**src/rtl/glitch_pkg.sv**
```systemverilog
// Shared types and default widths for the clock glitcher.
// Latency: n/a (types only).
// Backpressure: n/a.
package glitch_pkg;

    localparam int DEF_DELAY_W = 16;
    localparam int DEF_WIDTH_W = 4;
    localparam int REPEAT_W    = 4;

    typedef enum logic [2:0] {
        ST_IDLE   = 3'd0,
        ST_ARMED  = 3'd1,
        ST_DELAY  = 3'd2,
        ST_GLITCH = 3'd3,
        ST_DONE   = 3'd4
    } state_e;

endpackage

```
**src/rtl/sync_edge.sv**
```systemverilog
// Two-flop synchronizer followed by a rising-edge detector.
// Latency: rise_o is high for one cycle, two clk edges after the input rises.
// Backpressure: none; every qualifying edge produces exactly one pulse.
module sync_edge (
    input  logic clk,
    input  logic rst,
    input  logic async_i,
    output logic rise_o
);

    logic meta_q;
    logic sync_q;
    logic prev_q;

    always_ff @(posedge clk or negedge rst) begin
        if (!rst) begin
            meta_q <= 1'b0;
            sync_q <= 1'b0;
            prev_q <= 1'b0;
        end else begin
            meta_q <= async_i;
            sync_q <= meta_q;
            prev_q <= sync_q;
        end
    end

    assign rise_o = sync_q & ~prev_q;

endmodule

```
**src/rtl/clk_glitcher.sv**
```systemverilog
// Target-clock glitcher: inverts clk_target for width clk cycles, delay target edges after a trigger.
// Latency: clk_target_o is clk_target_i ^ glitch, one clk late. Optional GLITCH_REPEAT_EN adds repeat_i.
// Backpressure: none; arm_i is dropped unless idle, triggers are dropped unless armed.
module clk_glitcher
    import glitch_pkg::*;
#(
    parameter int DELAY_W = DEF_DELAY_W,
    parameter int WIDTH_W = DEF_WIDTH_W
) (
    input  logic               clk,
    input  logic               rst,
    input  logic               clk_target_i,
    input  logic               arm_i,
    input  logic               abort_i,
    input  logic               trig_i,
    input  logic [DELAY_W-1:0] delay_i,
    input  logic [WIDTH_W-1:0] width_i,
`ifdef GLITCH_REPEAT_EN
    input  logic [REPEAT_W-1:0] repeat_i,
`endif
    output logic               clk_target_o,
    output logic               busy_o,
    output logic               done_o
);

    state_e             state_q, state_d;
    logic [DELAY_W-1:0] delay_q, delay_d;
    logic [WIDTH_W-1:0] width_q, width_d;
    logic [DELAY_W-1:0] cnt_q, cnt_d;
    logic [WIDTH_W-1:0] wcnt_q, wcnt_d;
`ifdef GLITCH_REPEAT_EN
    logic [REPEAT_W-1:0] rep_q, rep_d;
`endif
    logic               tgt_prev_q;
    logic               clk_tgt_q;
    logic               trig_rise;
    logic               tgt_edge;
    logic               glitch_active;

    sync_edge u_trig_sync (
        .clk     (clk),
        .rst     (rst),
        .async_i (trig_i),
        .rise_o  (trig_rise)
    );

    assign tgt_edge      = clk_target_i & ~tgt_prev_q;
    assign glitch_active = (state_q == ST_GLITCH);

    always_comb begin
        state_d = state_q;
        delay_d = delay_q;
        width_d = width_q;
        cnt_d   = cnt_q;
        wcnt_d  = wcnt_q;
`ifdef GLITCH_REPEAT_EN
        rep_d   = rep_q;
`endif
        case (state_q)
            ST_IDLE: begin
                if (arm_i) begin
                    state_d = ST_ARMED;
                    delay_d = delay_i;
                    width_d = width_i;
`ifdef GLITCH_REPEAT_EN
                    rep_d   = repeat_i;
`endif
                end
            end
            ST_ARMED: begin
                if (trig_rise) begin
                    state_d = ST_DELAY;
                    cnt_d   = delay_q;
                end
            end
            ST_DELAY: begin
                // The zero test uses the registered count, so the glitch starts
                // one cycle after the last counted edge (or after the trigger).
                if (cnt_q == '0) begin
                    if (width_q == '0) begin
                        state_d = ST_DONE;
                    end else begin
                        state_d = ST_GLITCH;
                        wcnt_d  = width_q;
                    end
                end else if (tgt_edge) begin
                    cnt_d = cnt_q - DELAY_W'(1);
                end
            end
            ST_GLITCH: begin
                if (wcnt_q <= WIDTH_W'(1)) begin
                    wcnt_d  = '0;
                    state_d = ST_DONE;
`ifdef GLITCH_REPEAT_EN
                    if (rep_q != '0) begin
                        rep_d   = rep_q - REPEAT_W'(1);
                        state_d = ST_DELAY;
                        cnt_d   = delay_q;
                    end
`endif
                end else begin
                    wcnt_d = wcnt_q - WIDTH_W'(1);
                end
            end
            ST_DONE: begin
                state_d = ST_IDLE;
            end
            default: begin
                state_d = ST_IDLE;
            end
        endcase

        if (abort_i) begin
            state_d = ST_IDLE;
            cnt_d   = '0;
            wcnt_d  = '0;
        end
    end

    always_ff @(posedge clk or negedge rst) begin
        if (!rst) begin
            state_q    <= ST_IDLE;
            delay_q    <= '0;
            width_q    <= '0;
            cnt_q      <= '0;
            wcnt_q     <= '0;
`ifdef GLITCH_REPEAT_EN
            rep_q      <= '0;
`endif
            tgt_prev_q <= 1'b0;
            clk_tgt_q  <= 1'b0;
        end else begin
            state_q    <= state_d;
            delay_q    <= delay_d;
            width_q    <= width_d;
            cnt_q      <= cnt_d;
            wcnt_q     <= wcnt_d;
`ifdef GLITCH_REPEAT_EN
            rep_q      <= rep_d;
`endif
            tgt_prev_q <= clk_target_i;
            clk_tgt_q  <= clk_target_i ^ glitch_active;
        end
    end

    assign clk_target_o = clk_tgt_q;
    assign busy_o       = (state_q != ST_IDLE);
    assign done_o       = (state_q == ST_DONE);

endmodule

```
**config.mk**
```make
export PLATFORM = asap7
export DESIGN_NAME = clk_glitcher
export DESIGN_NICKNAME = d
export VERILOG_FILES = /design/src/rtl/glitch_pkg.sv /design/src/rtl/sync_edge.sv /design/src/rtl/clk_glitcher.sv
export SDC_FILE = /design/constraint.sdc
export NUM_CORES = 1
export LEC_CHECK = 0
export ABC_AREA = 1
export BUFFER_PORTS_ARGS = -buffer_cell BUFx2_ASAP7_75t_R
export CAP_MARGIN = 20
export CORE_ASPECT_RATIO = 0.8
export CORE_MARGIN = 1.2
export CORE_UTILIZATION = 59
export CORNER = WC
export DETAILED_ROUTE_END_ITERATION = 6
export PLACE_DENSITY = 0.81
export SLEW_MARGIN = 20
export SYNTH_ARGS = -nofsm -noshare
export SYNTH_HDL_FRONTEND = slang
export SYNTH_SLANG_ARGS = --single-unit
```
**constraint.sdc**
```tcl
# times in ps, capacitances in fF
create_clock -name clk -period 756 [get_ports clk]
set_clock_uncertainty 15 [all_clocks]
set_input_delay 75.6 -clock clk [delete_from_list [all_inputs] [get_ports clk]]
set_output_delay 75.6 -clock clk [all_outputs]
set_load 0.5 [all_outputs]
```
==> results of run 1 <==
-- how the worst max path moves through the flow --
stage,startpoint,end,slack [ps]
6_report,cnt_q[0],cnt_q[9],172
3_3_place_gp,cnt_q[0],cnt_q[10],205
5_1_grt,cnt_q[0],cnt_q[13],152
3_5_place_dp,cnt_q[0],cnt_q[13],188
4_1_cts,cnt_q[0],cnt_q[13],175
2_1_floorplan,cnt_q[0],cnt_q[12],272
-- per-layer routing --
metal  part of all wire (%)  vias up  wire, um
M3                       45      160       331
M1                        -     1140         -
M2                       42     1646       304
M7                        0        -         0
M5                      2.5        0        18
M6                        0        0         0
M4                       10       17        73
-- critical path: cells and delay by family (launching register included) --
kind / cells / cell delay [ps]
DFF: 1 / 138
buffers and inverters: 1 / 101
and+or+nand+nor: 4 / 184
AOI/OAI and AO/OA: 3 / 105
-- logic make-up after synthesis --
family / share of synthesized area, %
compound gates: 24.5
xor+xnor: 3.42
buf+inv: 6.18
flops: 43.1
other cells: 0.104
simple gates: 22.7
-- cell usage after synthesis --
library cell,count,share of area (%)
OAI21x1_ASAP7_75t_R,20,5.5
NAND2x2_ASAP7_75t_R,2,0.69
TIEHIx1_ASAP7_75t_R,1,0.10
BUFx3_ASAP7_75t_R,1,0.21
DFFASRHQNx1_ASAP7_75t_R,48,43
NAND3x1_ASAP7_75t_R,4,1.5
NOR2x2_ASAP7_75t_R,1,0.35
BUFx6f_ASAP7_75t_R,2,0.69
NOR3x1_ASAP7_75t_R,1,0.38
NOR2x1_ASAP7_75t_R,25,5.2
OA21x2_ASAP7_75t_R,24,5.8
AOI21x1_ASAP7_75t_R,26,7.2
OR3x1_ASAP7_75t_R,3,0.62
INVx1_ASAP7_75t_R,36,3.7
NAND2x1_ASAP7_75t_R,50,10
BUFx2_ASAP7_75t_R,9,1.6
OA22x2_ASAP7_75t_R,3,1.0
AO21x1_ASAP7_75t_R,24,5.0
AND3x1_ASAP7_75t_R,6,1.2
XOR2x2_ASAP7_75t_R,9,3.4
AND2x2_ASAP7_75t_R,8,1.7
AND4x1_ASAP7_75t_R,3,0.72
-- sequential cells by signal, summed over array words and instances, names as in the netlist --
| register | cells |
|---|---|
| cnt_q | 16 |
| delay_q | 16 |
| wcnt_q | 4 |
| width_q | 4 |
| state_q | 3 |
| clk_target_o | 1 |
| tgt_prev_q | 1 |
| u_trig_sync.meta_q | 1 |
| u_trig_sync.prev_q | 1 |
| u_trig_sync.sync_q | 1 |
-- final cells by class --
class,count,area share (%)
Inverter,36,3.16
Sequential cell,48,36.5
Tap cell,54,3.16
Timing Repair Buffer,58,8.55
Clock buffer,6,1.08
Tie cell,48,4.22
Clock inverter,2,0.351
Multi-Input combinational cell,209,42.9
-- power by group through the flow --
stage                     combinational, W  clock [W]  sequential (W)
after floorplan                   0.000131          0        0.000112
after global placement            0.000143          0        0.000115
after detailed placement          0.000144          0        0.000116
after CTS                         0.000146  0.0000300        0.000114
after global routing              0.000154  0.0000318        0.000116
final                             0.000146  0.0000297        0.000114
-- cells in the final DEF (no fill, tap or decap), types with 4 or more instances in the layout --
master	instances
AND2x2_ASAP7_75t_R	8
AND3x1_ASAP7_75t_R	6
AO21x1_ASAP7_75t_R	24
AOI21x1_ASAP7_75t_R	26
BUFx2_ASAP7_75t_R	61
DFFASRHQNx1_ASAP7_75t_R	48
INVx1_ASAP7_75t_R	36
NAND2x1_ASAP7_75t_R	50
NAND3x1_ASAP7_75t_R	4
NOR2x1_ASAP7_75t_R	25
OA21x2_ASAP7_75t_R	24
OAI21x1_ASAP7_75t_R	20
TIEHIx1_ASAP7_75t_R	48
XOR2x2_ASAP7_75t_R	9
-- stage by stage --
| stage | worst slack [ps] | instances | cell area, um^2 |
|---|---|---|---|
| after floorplan | 272 | 353 | 44.3 |
| after global placement | 205 | 429 | 47.3 |
| after detailed placement | 188 | 429 | 47.3 |
| after CTS | 175 | 461 | 49.8 |
| after global routing | 152 | 461 | 49.8 |
| final | 172 | 461 | 49.8 |
==> results.md, run 1 <==
Timing:
- At the pin with the least slew margin, the transition time is 190 ps.
- The worst hold slack is 11.1 ps.
- The highest attainable clock frequency is 1710 MHz.
- The final critical path takes up 77.2% of the cycle.
- The hold violation count in the final report came to 0.
- Setup repair after global routing left no endpoint under its margin.
- In the final timing run, aggregate negative setup slack is 0 ps.
- The final number of max-transition violations is 0.
- The total setup violations reported at the end of the flow is 0.
- The minimum clock period is 584 ps.
- The worst relative slew slack is 40.5%.

Worst setup path:
- The startpoint identified for the worst register-to-register timing path is cnt_q[0].
- Traced cell by cell, the critical path runs through NAND2x2 > NOR2x2 > NAND2x2 > OAI21x1 > OAI21x1 > BUFx3 > NOR2x1 > AOI21x1.
- The worst setup path is captured at a register.
- On the worst path, the slowest cell contributes a delay of 138 ps.
- In this run the worst path has a maximum fanout of 32.
- The worst register-to-register path has a setup slack of 172 ps.
- Data on the critical path arrives at its endpoint at 623 ps.
- The data required time of the worst path is 796 ps.
- The worst-path cell with the longest stage delay is DFFASRHQNx1_ASAP7_75t_R.
- The path type of the worst setup path is reg2reg.
- The startpoint type of the worst setup path is a register.
- For the worst flop-to-flop path, the logic depth is 8.
- The endpoint identified for the worst register-to-register timing path is cnt_q[9].

Flow run:
- Max-cap violations in this run came to 0.

CTS:
- Counting every sink on the clock net gives 48.
- The clock-pin transition on the worst setup and hold timing paths is 72 ps.
- The post-cts repair resize count is 0.
- For the worst-skew pair, the clock arrives at the later sink with an insertion delay of 87 ps.
- TritonCTS built the clock tree.
- The number of H-tree levels is 2.
- The clock tree buffer depth is 2.
- The cell sitting at the root of the clock tree is a BUFx2_ASAP7_75t_R.
- In this run, post-CTS hold repair placed 24 buffers.
- TritonCTS created 5 clock buffers.
- The post-CTS setup-driven buffer insertion count is 0.

Cells and area:
- From synthesis to final layout, the design area changed by 17.9%.
- Fill cells in the final layout number 334.
- The repair_antennas step left the layout with diodes totalling 0.
- The proportion of layout cells with a drive suffix above 1 is 27.8%.
- The share of the core filled with cells in the final layout is 72.7%.
- The sequential cells in the finished layout cover a total of 18.2 um^2.
- The final layout contains 432 nets.
- The multi-input combinational cells in the finished layout cover a total of 21.4 um^2.

Logic synthesis:
- The register area share after synthesis is 43.1%.
- The number of different library cells used by synthesis comes to 22.
- The synthesized design contains 48 register bits.
- For this run, the number of Yosys warnings is 1.
- The mean area per synthesized cell is 0.138 um^2.
- Counting every instance in the synthesized netlist gives 306.
- The cell area that synthesis handed to floorplanning was 42.2 um^2.

GRT:
- Global routing consumed, on the M4 layer, 2.51% of the routing resources.
- Global routing used 21.0% of the available M2 tracks.
- For this run, global-route usage on M3 was measured as 14.3%.
- The number of global-route vias before repair is 2686.
- The largest net degree at the start of global routing is 33.
- The aggregate global routing overflow is 0.
- The total routing resource utilization after global routing is 8.08%.
- The first-pass GRT wire length is 1.25 mm.
- The layer carrying the most global-route usage is M2.

Drt:
- The initial DRC count is 88.
- The number of optimization iterations in the first detailed-route pass is 2.
- The post-detailed-route wirelength per cell is 1.58 um.
- Summed over all layers, the routed wires come to 728 um.
- The detail-routed via count per cell is 6.43.
- The count of vias placed by the detailed router is 2963.
- Once detail routing completed, the nets flagged for antenna violations numbered 0.
- After detailed routing, the number of remaining DRC violations is 0.

Pwr:
- Dividing total power by cell area gives a power density of 5830 nW/um^2.
- The part of the power in registers is 39.4%.
- Summed over all nets, the switching power comes to 0.000121 W.
- The overall power consumption is 0.000291 W.
- The part of the power in combinational logic is 50.4%.
- The reported leakage power is 431 nW.
- The switching power as a share of total power is 41.7%.
- The clock group share of total power is 10.2%.
- VDD sags by at most 1.78 mV.
- Cell internal power was estimated by the tool at 0.000169 W.

Floorplanning:
- The floorplan has 27 rows.
- The die covers 118 um^2.
- Once the floorplan was initialized, standard cells occupied 61.7% of the core.
- The number of ports placed on the die boundary is 29.
- The floorplan step set the die height to 9.97 um.
- The floorplan step set the die width to 11.9 um.
- The total area inside the core boundary comes to 68.5 um^2.

Outcome:
- The run finished with clean final reports.

Placement:
- The final estimated routing congestion in global placement is 0.602.
- Once detailed placement completed, the half-perimeter wirelength came to 540 um.
- The number of port buffers is 28.

Worst hold path:
- The start point of the worst hold path is width_i[3].
- The count of cells along the worst hold path is 3.
- The worst hold path terminates at width_q[3].
- The worst hold path belongs to the class in2reg.
Power figures use the tool's default switching activity.
==> run 2: changes to the inputs <==
--- a/config.mk
+++ b/config.mk
@@ -5,15 +5,15 @@
 export SDC_FILE = /design/constraint.sdc
 export NUM_CORES = 1
 export LEC_CHECK = 0
-export ABC_AREA = 1
+export ABC_AREA = 0
 export BUFFER_PORTS_ARGS = -buffer_cell BUFx2_ASAP7_75t_R
 export CAP_MARGIN = 20
 export CORE_ASPECT_RATIO = 0.8
 export CORE_MARGIN = 1.2
-export CORE_UTILIZATION = 59
+export CORE_UTILIZATION = 54
 export CORNER = WC
 export DETAILED_ROUTE_END_ITERATION = 6
-export PLACE_DENSITY = 0.81
+export PLACE_DENSITY = 0.78
 export SLEW_MARGIN = 20
 export SYNTH_ARGS = -nofsm -noshare
 export SYNTH_HDL_FRONTEND = slang
==> constraint.sdc (replaced) <==
# times in ps, capacitances in fF
create_clock -name clk -period 520 [get_ports clk]
set_clock_uncertainty 15 [all_clocks]
set_input_delay 52 -clock clk [delete_from_list [all_inputs] [get_ports clk]]
set_output_delay 52 -clock clk [all_outputs]
set_load 0.5 [all_outputs]
==> run 2 against run 1 <==
The run now ends with negative hold slack unresolved. Register-to-register slack worse by 160 ps. Power up 44%. Die area up 2.7%. Critical path type unchanged. Synthesized cell count down 16%. Area after synthesis down 5.4%. Critical path depth down 2. Final area down 1.2%. Sequential power up 33%. Final cell count down 5.2%. Clock power up 37%.
==> results.md, run 2 <==
Pwr:
- The power density of the placed cells is 8530 nW/um^2 (+46%).
- The reported leakage power is 448 nW (+3.9%).
- The maximum VDD drop came to 2.67 mV (+50%).

Cells and area:
- Relative to the synthesized area, the layout overhead comes to 23.1%.
- The most common cell after layout, fill and taps aside is BUFx2_ASAP7_75t_R.
- The area of combinational cells with multiple inputs was 19.4 um^2 (-9.1%).
- The number of fillers in the final layout is 383 (+15%).
- The share of the core filled with cells in the final layout is 70.6% (-2.1 points).
- In the final layout, the registers with the most flip-flops are cnt_q x16, delay_q x16.
- The proportion of layout cells with a drive suffix above 1 was 37.9% (+10 points).
- The area taken by flip-flops and latches is 18.2 um^2 (unchanged).
- The number of antenna repair diodes is 0 (unchanged).
- The final cell count without fillers was 437 (-5.2%).
- The final non-filler cell area is 49.2 um^2 (-1.2%).
- The post-layout net count is 409 (-5.3%).
- The top cell types in the final layout, fill and taps aside, are 89 x BUFx2_ASAP7_75t_R, 48 x DFFASRHQNx1_ASAP7_75t_R, 48 x TIEHIx1_ASAP7_75t_R.

Worst setup path:
- The buffering stage count on the worst path with inverters included is 1 (unchanged).
- The signal on the critical path passes through AND4x2 > AND3x1 > BUFx2 > AO21x1 > NAND2x1 > AOI211x1.
- Among cell families on the critical path, the largest total delay comes from simple AND/OR/NAND/NOR gates.
- The worst setup path is captured at a register.
- The arrival time of the worst setup path is 536 ps (-88 ps).
- The delay of the slowest cell on the worst path was 123 ps (-15 ps).
- Among all stages on the critical path, the largest delay is contributed by DFFASRHQNx1_ASAP7_75t_R.
- The data required time of the worst path is 553 ps (-243 ps).
- The highest net fanout along the worst path came to 8 (-75%).
- STA classifies the critical path startpoint as a register.
- The path type of the worst setup path is reg2reg.

CTS:
- The number of CTS-inserted buffers is 5 (unchanged).
- The clock tree buffer depth is 2 (unchanged).
- Clock tree synthesis selected as its root buffer the cell BUFx2_ASAP7_75t_R.
- The clock sink count was 48 (unchanged).
- The clock-pin transition on the worst setup and hold timing paths was 70 ps (about the same).
- The latest clock arrival within the worst-skew pair is 86 ps (about the same).
- TritonCTS built the clock tree.
- The number of H-tree levels came to 2 (unchanged).
- The post-cts repair resize count was 0 (unchanged).

Floorplanning:
- The initial standard-cell utilization of the core came to 57.4% (-4.3 points).
- The x dimension of the die came to 12.0 um (+1.3%).
- The number of cell rows is 27 (unchanged).
- The core footprint was 69.7 um^2 (+1.7%).
- The number of ports placed on the die boundary is 29 (unchanged).
- The vertical die dimension was 10.1 um (+1.3%).
- The floorplan die area came to 121 um^2 (+2.7%).

Drt:
- The count of nets left with antenna violations after detail routing is 0 (unchanged).
- The detail-routed via count per cell is 6.79 (+5.6%).
- The total detailed-routing wirelength came to 770 um (+5.8%).
- The post-detailed-route wirelength per cell came to 1.76 um (+12%).
- The count of vias placed by the detailed router is 2966 (+0.10%).
- The number of optimization iterations in the first detailed-route pass was 4 (+2).
- The count of unresolved DRC violations after routing is 0 (unchanged).
- The initial DRC count is 82 (-6.8%).

Logic synthesis:
- The dominant cell by count in the synthesized netlist is DFFASRHQNx1_ASAP7_75t_R.
- The fraction of post-synthesis cell area in the top cell type by area is 45.5% (+2.4 points).
- The register area share after synthesis was 45.5% (+2.4 points).
- By area the synthesized netlist is led by DFFASRHQNx1_ASAP7_75t_R 46%, AO21x1_ASAP7_75t_R 7.0%, NOR2x1_ASAP7_75t_R 5.0%.
- The post-synthesis async set-or-reset flop share is 100% (unchanged).
- Summed over all instances, the cell type with the most area after synthesis is DFFASRHQNx1_ASAP7_75t_R.
- The cell count after synthesis is 257 (-16%).
- The mean area per synthesized cell is 0.156 um^2 (+13%).
- The number of synthesized register bits is 48 (unchanged).
- The number of distinct library cell variants in the gate-level netlist after synthesis is 37 (+68%).
- The summed instance area of the synthesized netlist was 40.0 um^2 (-5.4%).
- The number of synthesis warnings is 1 (unchanged).
- The leading register cell type out of synthesis is DFFASRHQNx1_ASAP7_75t_R.
- Counting instances in the post-synthesis netlist gives the leading cell types as 48 x DFFASRHQNx1_ASAP7_75t_R, 32 x AO21x1_ASAP7_75t_R, 23 x NOR2x1_ASAP7_75t_R, 17 x INVx1_ASAP7_75t_R, 16 x AND3x1_ASAP7_75t_R.

Timing:
- The summed negative setup slack over all endpoints is 0 ps (unchanged).
- The minimum clock period is 503 ps (-80.9 ps).
- The setup slack of the critical path after layout is 17.2 ps (-155 ps).
- The highest attainable clock frequency is 1990 MHz (+16%).
- The total setup violations reported at the end of the flow is 0 (unchanged).
- Setup repair after global routing left no endpoint under its margin.
- The slew at the pin closest to its max-slew limit was 161 ps (-29.7 ps).
- The final number of max-transition violations is 0 (unchanged).
- The worst relative slew slack was 49.8% (+9.3 points).
- The fraction of the cycle the final worst path needs is 96.7% (+19 points).
- The hold violation count in the final report is 5 (+5).
- The worst hold slack was -2.38 ps (-13.5 ps).

Placement:
- The detailed-placement wirelength estimate is 551 um (+2.0%).
- The post-detailed-placement cell area is 44.8 um^2 (-5.3%).
- The number of port buffers was 28 (unchanged).
- The placed cell count is 380 (-11%).
- The worst setup slack after placement came to 12.4 ps (-176 ps).
- The final estimated routing congestion in global placement is 0.565 (-6.2%).

Outcome:
- The flow ran to the end, but the final reports show violations.
- The checks that failed: negative hold slack.

Flow run:
- The number of max-cap violations was 0 (unchanged).

GRT:
- The first-pass GRT wire length is 1.27 mm (+1.9%).
- The total routing resource utilization after global routing is 7.90% (-0.18 points).
- The largest net degree at the start of global routing is 27 (-18%).
- The number of global-route vias before repair is 2732 (+1.7%).
- The aggregate global routing overflow was 0 (unchanged).

Worst hold path:
- The min-delay analysis places its worst path in the category in2async.
==> run 2: cell count changes after synthesis, sizes merged, moves of 5 or more <==
cell | previous run | this run
AOI211 | 0 | 6
INV | 36 | 17
AND3 | 6 | 16
AO21 | 24 | 32
OA22 | 3 | 13
OAI22 | 0 | 10
OA21 | 24 | 7
AOI21 | 26 | 5
NAND2 | 52 | 8
OAI21 | 20 | 7
XOR2 | 9 | 4
==> run 2: repair_timing <==
item,CTS,global route
setup buffers,0,2
endpoints found under the setup margin,0,10
endpoints found under the hold margin,50,1
hold buffers,47,1
==> run 2: worst paths after layout <==
check | from | endpoint | slack (ps) | cells after the start
max | cnt_q[1] | wcnt_q[3] | 17 | 6
min | rst | delay_q[13] | -2 | 3
max reg2reg | cnt_q[1] | wcnt_q[3] | 17 | 6
min reg2reg | u_trig_sync.meta_q | u_trig_sync.sync_q | 52 | 1
max in group asynchronous | rst | u_trig_sync.prev_q | 433 | 3
min in group clk | clk_target_i | tgt_prev_q | 7 | 3
==> run 2: kinds of logic after synthesis <==
kind of cell / after synthesis / share of synthesized area, %
other: 1 / 0.109
DFF: 48 / 45.5
AOI/OAI and AO/OA: 89 / 27.3
buffers and inverters: 33 / 5.76
and+or+nand+nor: 79 / 18.5
xor gates and xnor gates: 7 / 2.81
==> run 2: area by class of cell <==
| class | count | area share [%] |
|---|---|---|
| tie | 48 | 4.27 |
| clock buffer | 6 | 1.10 |
| multi-input combinational | 175 | 39.5 |
| clock inverter | 1 | 0.207 |
| tap | 54 | 3.20 |
| timing repair buffer | 88 | 13.3 |
| sequential | 48 | 37.0 |
| inverter | 17 | 1.51 |
==> run 2: per-stage QoR <==
stage	total power, W	hold WS, ps
6_report	0.000420	-2.38
5_1_grt	0.000435	2.21
4_1_cts	0.000417	1.29
3_5_place_dp	0.000372	44.3
3_3_place_gp	0.000370	43.7
2_1_floorplan	0.000350	8.75
==> run 2: layer usage <==
layer  vias to the layer above  track usage [%]  part of all wire, %  wire, um
M2                        1645             19.7                   41       316
M4                          22             1.99                  9.4        72
M6                           0                0                    0         0
M7                           -                0                    0         0
M1                        1123                -                    -         -
M3                         176             15.2                   47       361
M5                           0             1.64                  2.5        19
==> run 2: power breakdown <==
group | switching, W | leakage [nW] | internal (W)
combinational | 0.000107 | 334 | 0.000120
sequential | 0.0000326 | 104 | 0.000119
clock | 0.0000269 | 9.78 | 0.0000139
total | 0.000166 | 448 | 0.000253
==> run 2: worst reg2reg max path: cells and delay by family, from the launching register on <==
family | cells | stage delay (ps)
AO/OA/AOI/OAI | 2 | 95
AND/OR/NAND/NOR | 3 | 179
buffers and inverters | 1 | 52
flip-flops | 1 | 123
==> run 3: changes to the inputs <==
--- a/config.mk
+++ b/config.mk
@@ -12,9 +12,9 @@
 export CORE_MARGIN = 1.2
 export CORE_UTILIZATION = 54
 export CORNER = WC
+export CTS_BUF_LIST = BUFx16f_ASAP7_75t_R
 export DETAILED_ROUTE_END_ITERATION = 6
 export PLACE_DENSITY = 0.78
-export SLEW_MARGIN = 20
 export SYNTH_ARGS = -nofsm -noshare
 export SYNTH_HDL_FRONTEND = slang
 export SYNTH_SLANG_ARGS = --single-unit
==> run 3 against run 2 <==
Largest power group unchanged. Wire length is 2.7% lower. Combinational power is 2% lower. Via count is 7.5% lower. Die area stayed put. Sequential power hardly changed. Setup slack better by 9.3 ps. Core utilization is 3.2 points lower. The run now ends clean. Critical path depth is 1 higher. Fmax is 1.9% higher. Sequential cell count stayed put. First-iteration DRC count is 56% higher.
==> results.md, run 3 (same netlist as run 2, synthesis figures left out) <==
Outcome:
- The flow ran to the end, and the final reports show no timing, DRC or antenna violations.

Timing:
- The worst hold slack is 6.30 ps (+8.67 ps).
- The slew at the pin closest to its max-slew limit came to 162 ps (+1.76 ps).
- The total setup violations reported at the end of the flow was 0 (unchanged).
- Setup repair after global routing left no endpoint under its margin.
- The worst relative slew slack is 49.2% (-0.55 points).
- The minimum clock period is 494 ps (-9.27 ps).
- The setup slack of the critical path after layout is 26.4 ps (+9.27 ps).
- The highest attainable clock frequency came to 2030 MHz (+1.9%).
- The hold violation count in the final report is 0 (-5).
- The final number of max-transition violations was 0 (unchanged).
- The fraction of the cycle the final worst path needs is 94.9% (-1.8 points).
- The summed negative setup slack over all endpoints is 0 ps (unchanged).

Drt:
- The count of unresolved DRC violations after routing came to 0 (unchanged).
- The total detailed-routing wirelength is 749 um (-2.7%).
- The post-detailed-route wirelength per cell is 1.92 um (+8.7%).
- The initial DRC count came to 128 (+56%).
- The detail-routed via count per cell came to 7.02 (+3.4%).
- The M2 layer wirelength in the final routing is 297 um (-6.0%).
- The number of optimization iterations in the first detailed-route pass is 4 (unchanged).
- The total M3 wirelength after detailed routing is 351 um (-2.8%).
- The count of nets left with antenna violations after detail routing is 0 (unchanged).
- The count of vias placed by the detailed router is 2745 (-7.5%).
- The length of routed M4 wiring is 77 um (+6.9%).

Floorplanning:
- The floorplan die area is 121 um^2 (unchanged).
- The x dimension of the die is 12.0 um (unchanged).
- The initial standard-cell utilization of the core is 57.4% (unchanged).
- The number of ports placed on the die boundary is 29 (unchanged).
- The number of cell rows came to 27 (unchanged).
- The vertical die dimension is 10.1 um (unchanged).
- The core footprint is 69.7 um^2 (unchanged).

CTS:
- The latest clock arrival within the worst-skew pair was 57 ps (-29 ps).
- The TritonCTS clock tree is built.
- The clock-pin transition on the worst setup and hold timing paths is 17 ps (-53 ps).
- The clock tree buffer depth is 2 (unchanged).
- The number of H-tree levels was 2 (unchanged).
- The number of CTS-inserted buffers is 5 (unchanged).
- In this run the clock root is driven by a BUFx16f_ASAP7_75t_R.
- The clock sink count is 48 (unchanged).

Cells and area:
- The top cell types in the final layout, fill and taps aside, are 48 x DFFASRHQNx1_ASAP7_75t_R, 48 x TIEHIx1_ASAP7_75t_R, 38 x BUFx2_ASAP7_75t_R.
- The proportion of layout cells with a drive suffix above 1 is 29.4% (-8.5 points).
- From synthesis to final layout, the design area changed by 17.5%.
- The post-layout net count came to 363 (-11%).
- The number of antenna repair diodes is 0 (unchanged).
- The number of fillers in the final layout is 388 (+1.3%).
- The area of combinational cells with multiple inputs is 19.4 um^2 (unchanged).
- The area taken by flip-flops and latches was 18.2 um^2 (unchanged).
- The share of the core filled with cells in the final layout is 67.4% (-3.2 points).
- The largest registers in the layout are cnt_q x16, delay_q x16.

Pwr:
- The power density of the placed cells came to 9790 nW/um^2 (+15%).
- The overall power consumption came to 0.000460 W (+9.7%).
- The reported leakage power is 433 nW (-3.4%).
- The maximum VDD drop is 4.00 mV (+50%).

Placement:
- The worst setup slack after placement is 12.4 ps (unchanged).
- The detailed-placement wirelength estimate is 551 um (unchanged).
- The number of port buffers came to 28 (unchanged).
- The final estimated routing congestion in global placement is 0.565 (unchanged).

Worst setup path:
- Grouping stages by cell kind, the critical path spends the most delay in buffers and inverters.
- The data required time of the worst path is 526 ps (-27 ps).
- The critical path goes through INVx1 > OR3x1 > AOI211x1 > BUFx3 > OAI21x1 > BUFx3 > OAI22x1.
- The worst setup path is captured at a register.
- The worst setup path is of the reg2reg kind.
- The arrival time of the worst setup path came to 499 ps (-36 ps).
- The slowest stage of the critical path belongs to the cell DFFASRHQNx1_ASAP7_75t_R.
- The cell that appears most often on the critical path is BUFx3_ASAP7_75t_R.
- The highest net fanout along the worst path is 18 (+10).
- The startpoint type of the worst setup path is a register.
- The delay of the slowest cell on the worst path is 113 ps (-10 ps).
- The depth of the worst register-to-register path was 7 (+1).
- The cell depth of the worst setup path is 7 (+1).
- The buffering stage count on the worst path with inverters included is 3 (+2).

GRT:
- The total routing resource utilization after global routing is 7.70% (-0.20 points).
- The first-pass GRT wire length is 1.23 mm (-3.5%).
- The number of global-route vias before repair is 2576 (-5.7%).
- The largest net degree at the start of global routing came to 27 (unchanged).
- The aggregate global routing overflow came to 0 (unchanged).

Worst hold path:
- The min-delay analysis places its worst path in the category in2async.

Flow run:
- The number of max-cap violations is 0 (unchanged).
==> run 3: power breakdown <==
part           leakage, nW  total (W)  internal, W  switching, W
clock                 37.8  0.0000853    0.0000532     0.0000320
combinational          291   0.000222     0.000117      0.000105
sequential             104   0.000153     0.000120     0.0000325
==> run 3: final timing paths <==
kind                                     from                 end  slack [ps]
setup / recovery                   state_q[0]            cnt_q[2]          26
hold / removal                            rst         delay_q[15]           6
setup reg to reg                   state_q[0]            cnt_q[2]          26
hold reg to reg            u_trig_sync.meta_q  u_trig_sync.sync_q          55
max in group asynchronous                 rst          tgt_prev_q         342
min in group clk                       trig_i  u_trig_sync.meta_q           9
==> run 3: metal layers <==
layer  global-route usage, %  share of wire (%)
M2                      18.8                 40
M3                      14.6                 47
M5                      1.88                2.9
M7                         0                  0
M6                         0                  0
M4                      2.32                 10
==> run 3: worst reg2reg max path: stages, from the launching register on <==
cell and delay [ps]:
DFFASRHQNx1_ASAP7_75t_R 113, INVx1_ASAP7_75t_R 50, OR3x1_ASAP7_75t_R 86, AOI211x1_ASAP7_75t_R 32
BUFx3_ASAP7_75t_R 61, OAI21x1_ASAP7_75t_R 37, BUFx3_ASAP7_75t_R 44, OAI22x1_ASAP7_75t_R 22
==> run 3: through the flow <==
stage | cells | instance area [um^2]
6_report | 391 | 47.0
5_1_grt | 391 | 47.0
4_1_cts | 389 | 46.8
3_5_place_dp | 380 | 44.8
3_3_place_gp | 380 | 44.8
2_1_floorplan | 304 | 42.0
==> run 3: what timing repair did <==
item / CTS / global route
hold endpoints to repair: 2 / 0
endpoints found under the setup margin: 0 / 10
resized for setup: 0 / 0
hold buffers: 2 / 0
setup buffers: 0 / 2
==> run 3: layout make-up <==
type	count	share of cell area, %
multi-input combinational	175	41.4
clock buffer	5	3.41
sequential	48	38.7
timing repair buffer	42	6.76
inverter	17	1.58
clock inverter	2	0.341
tie	48	4.47
tap	54	3.35
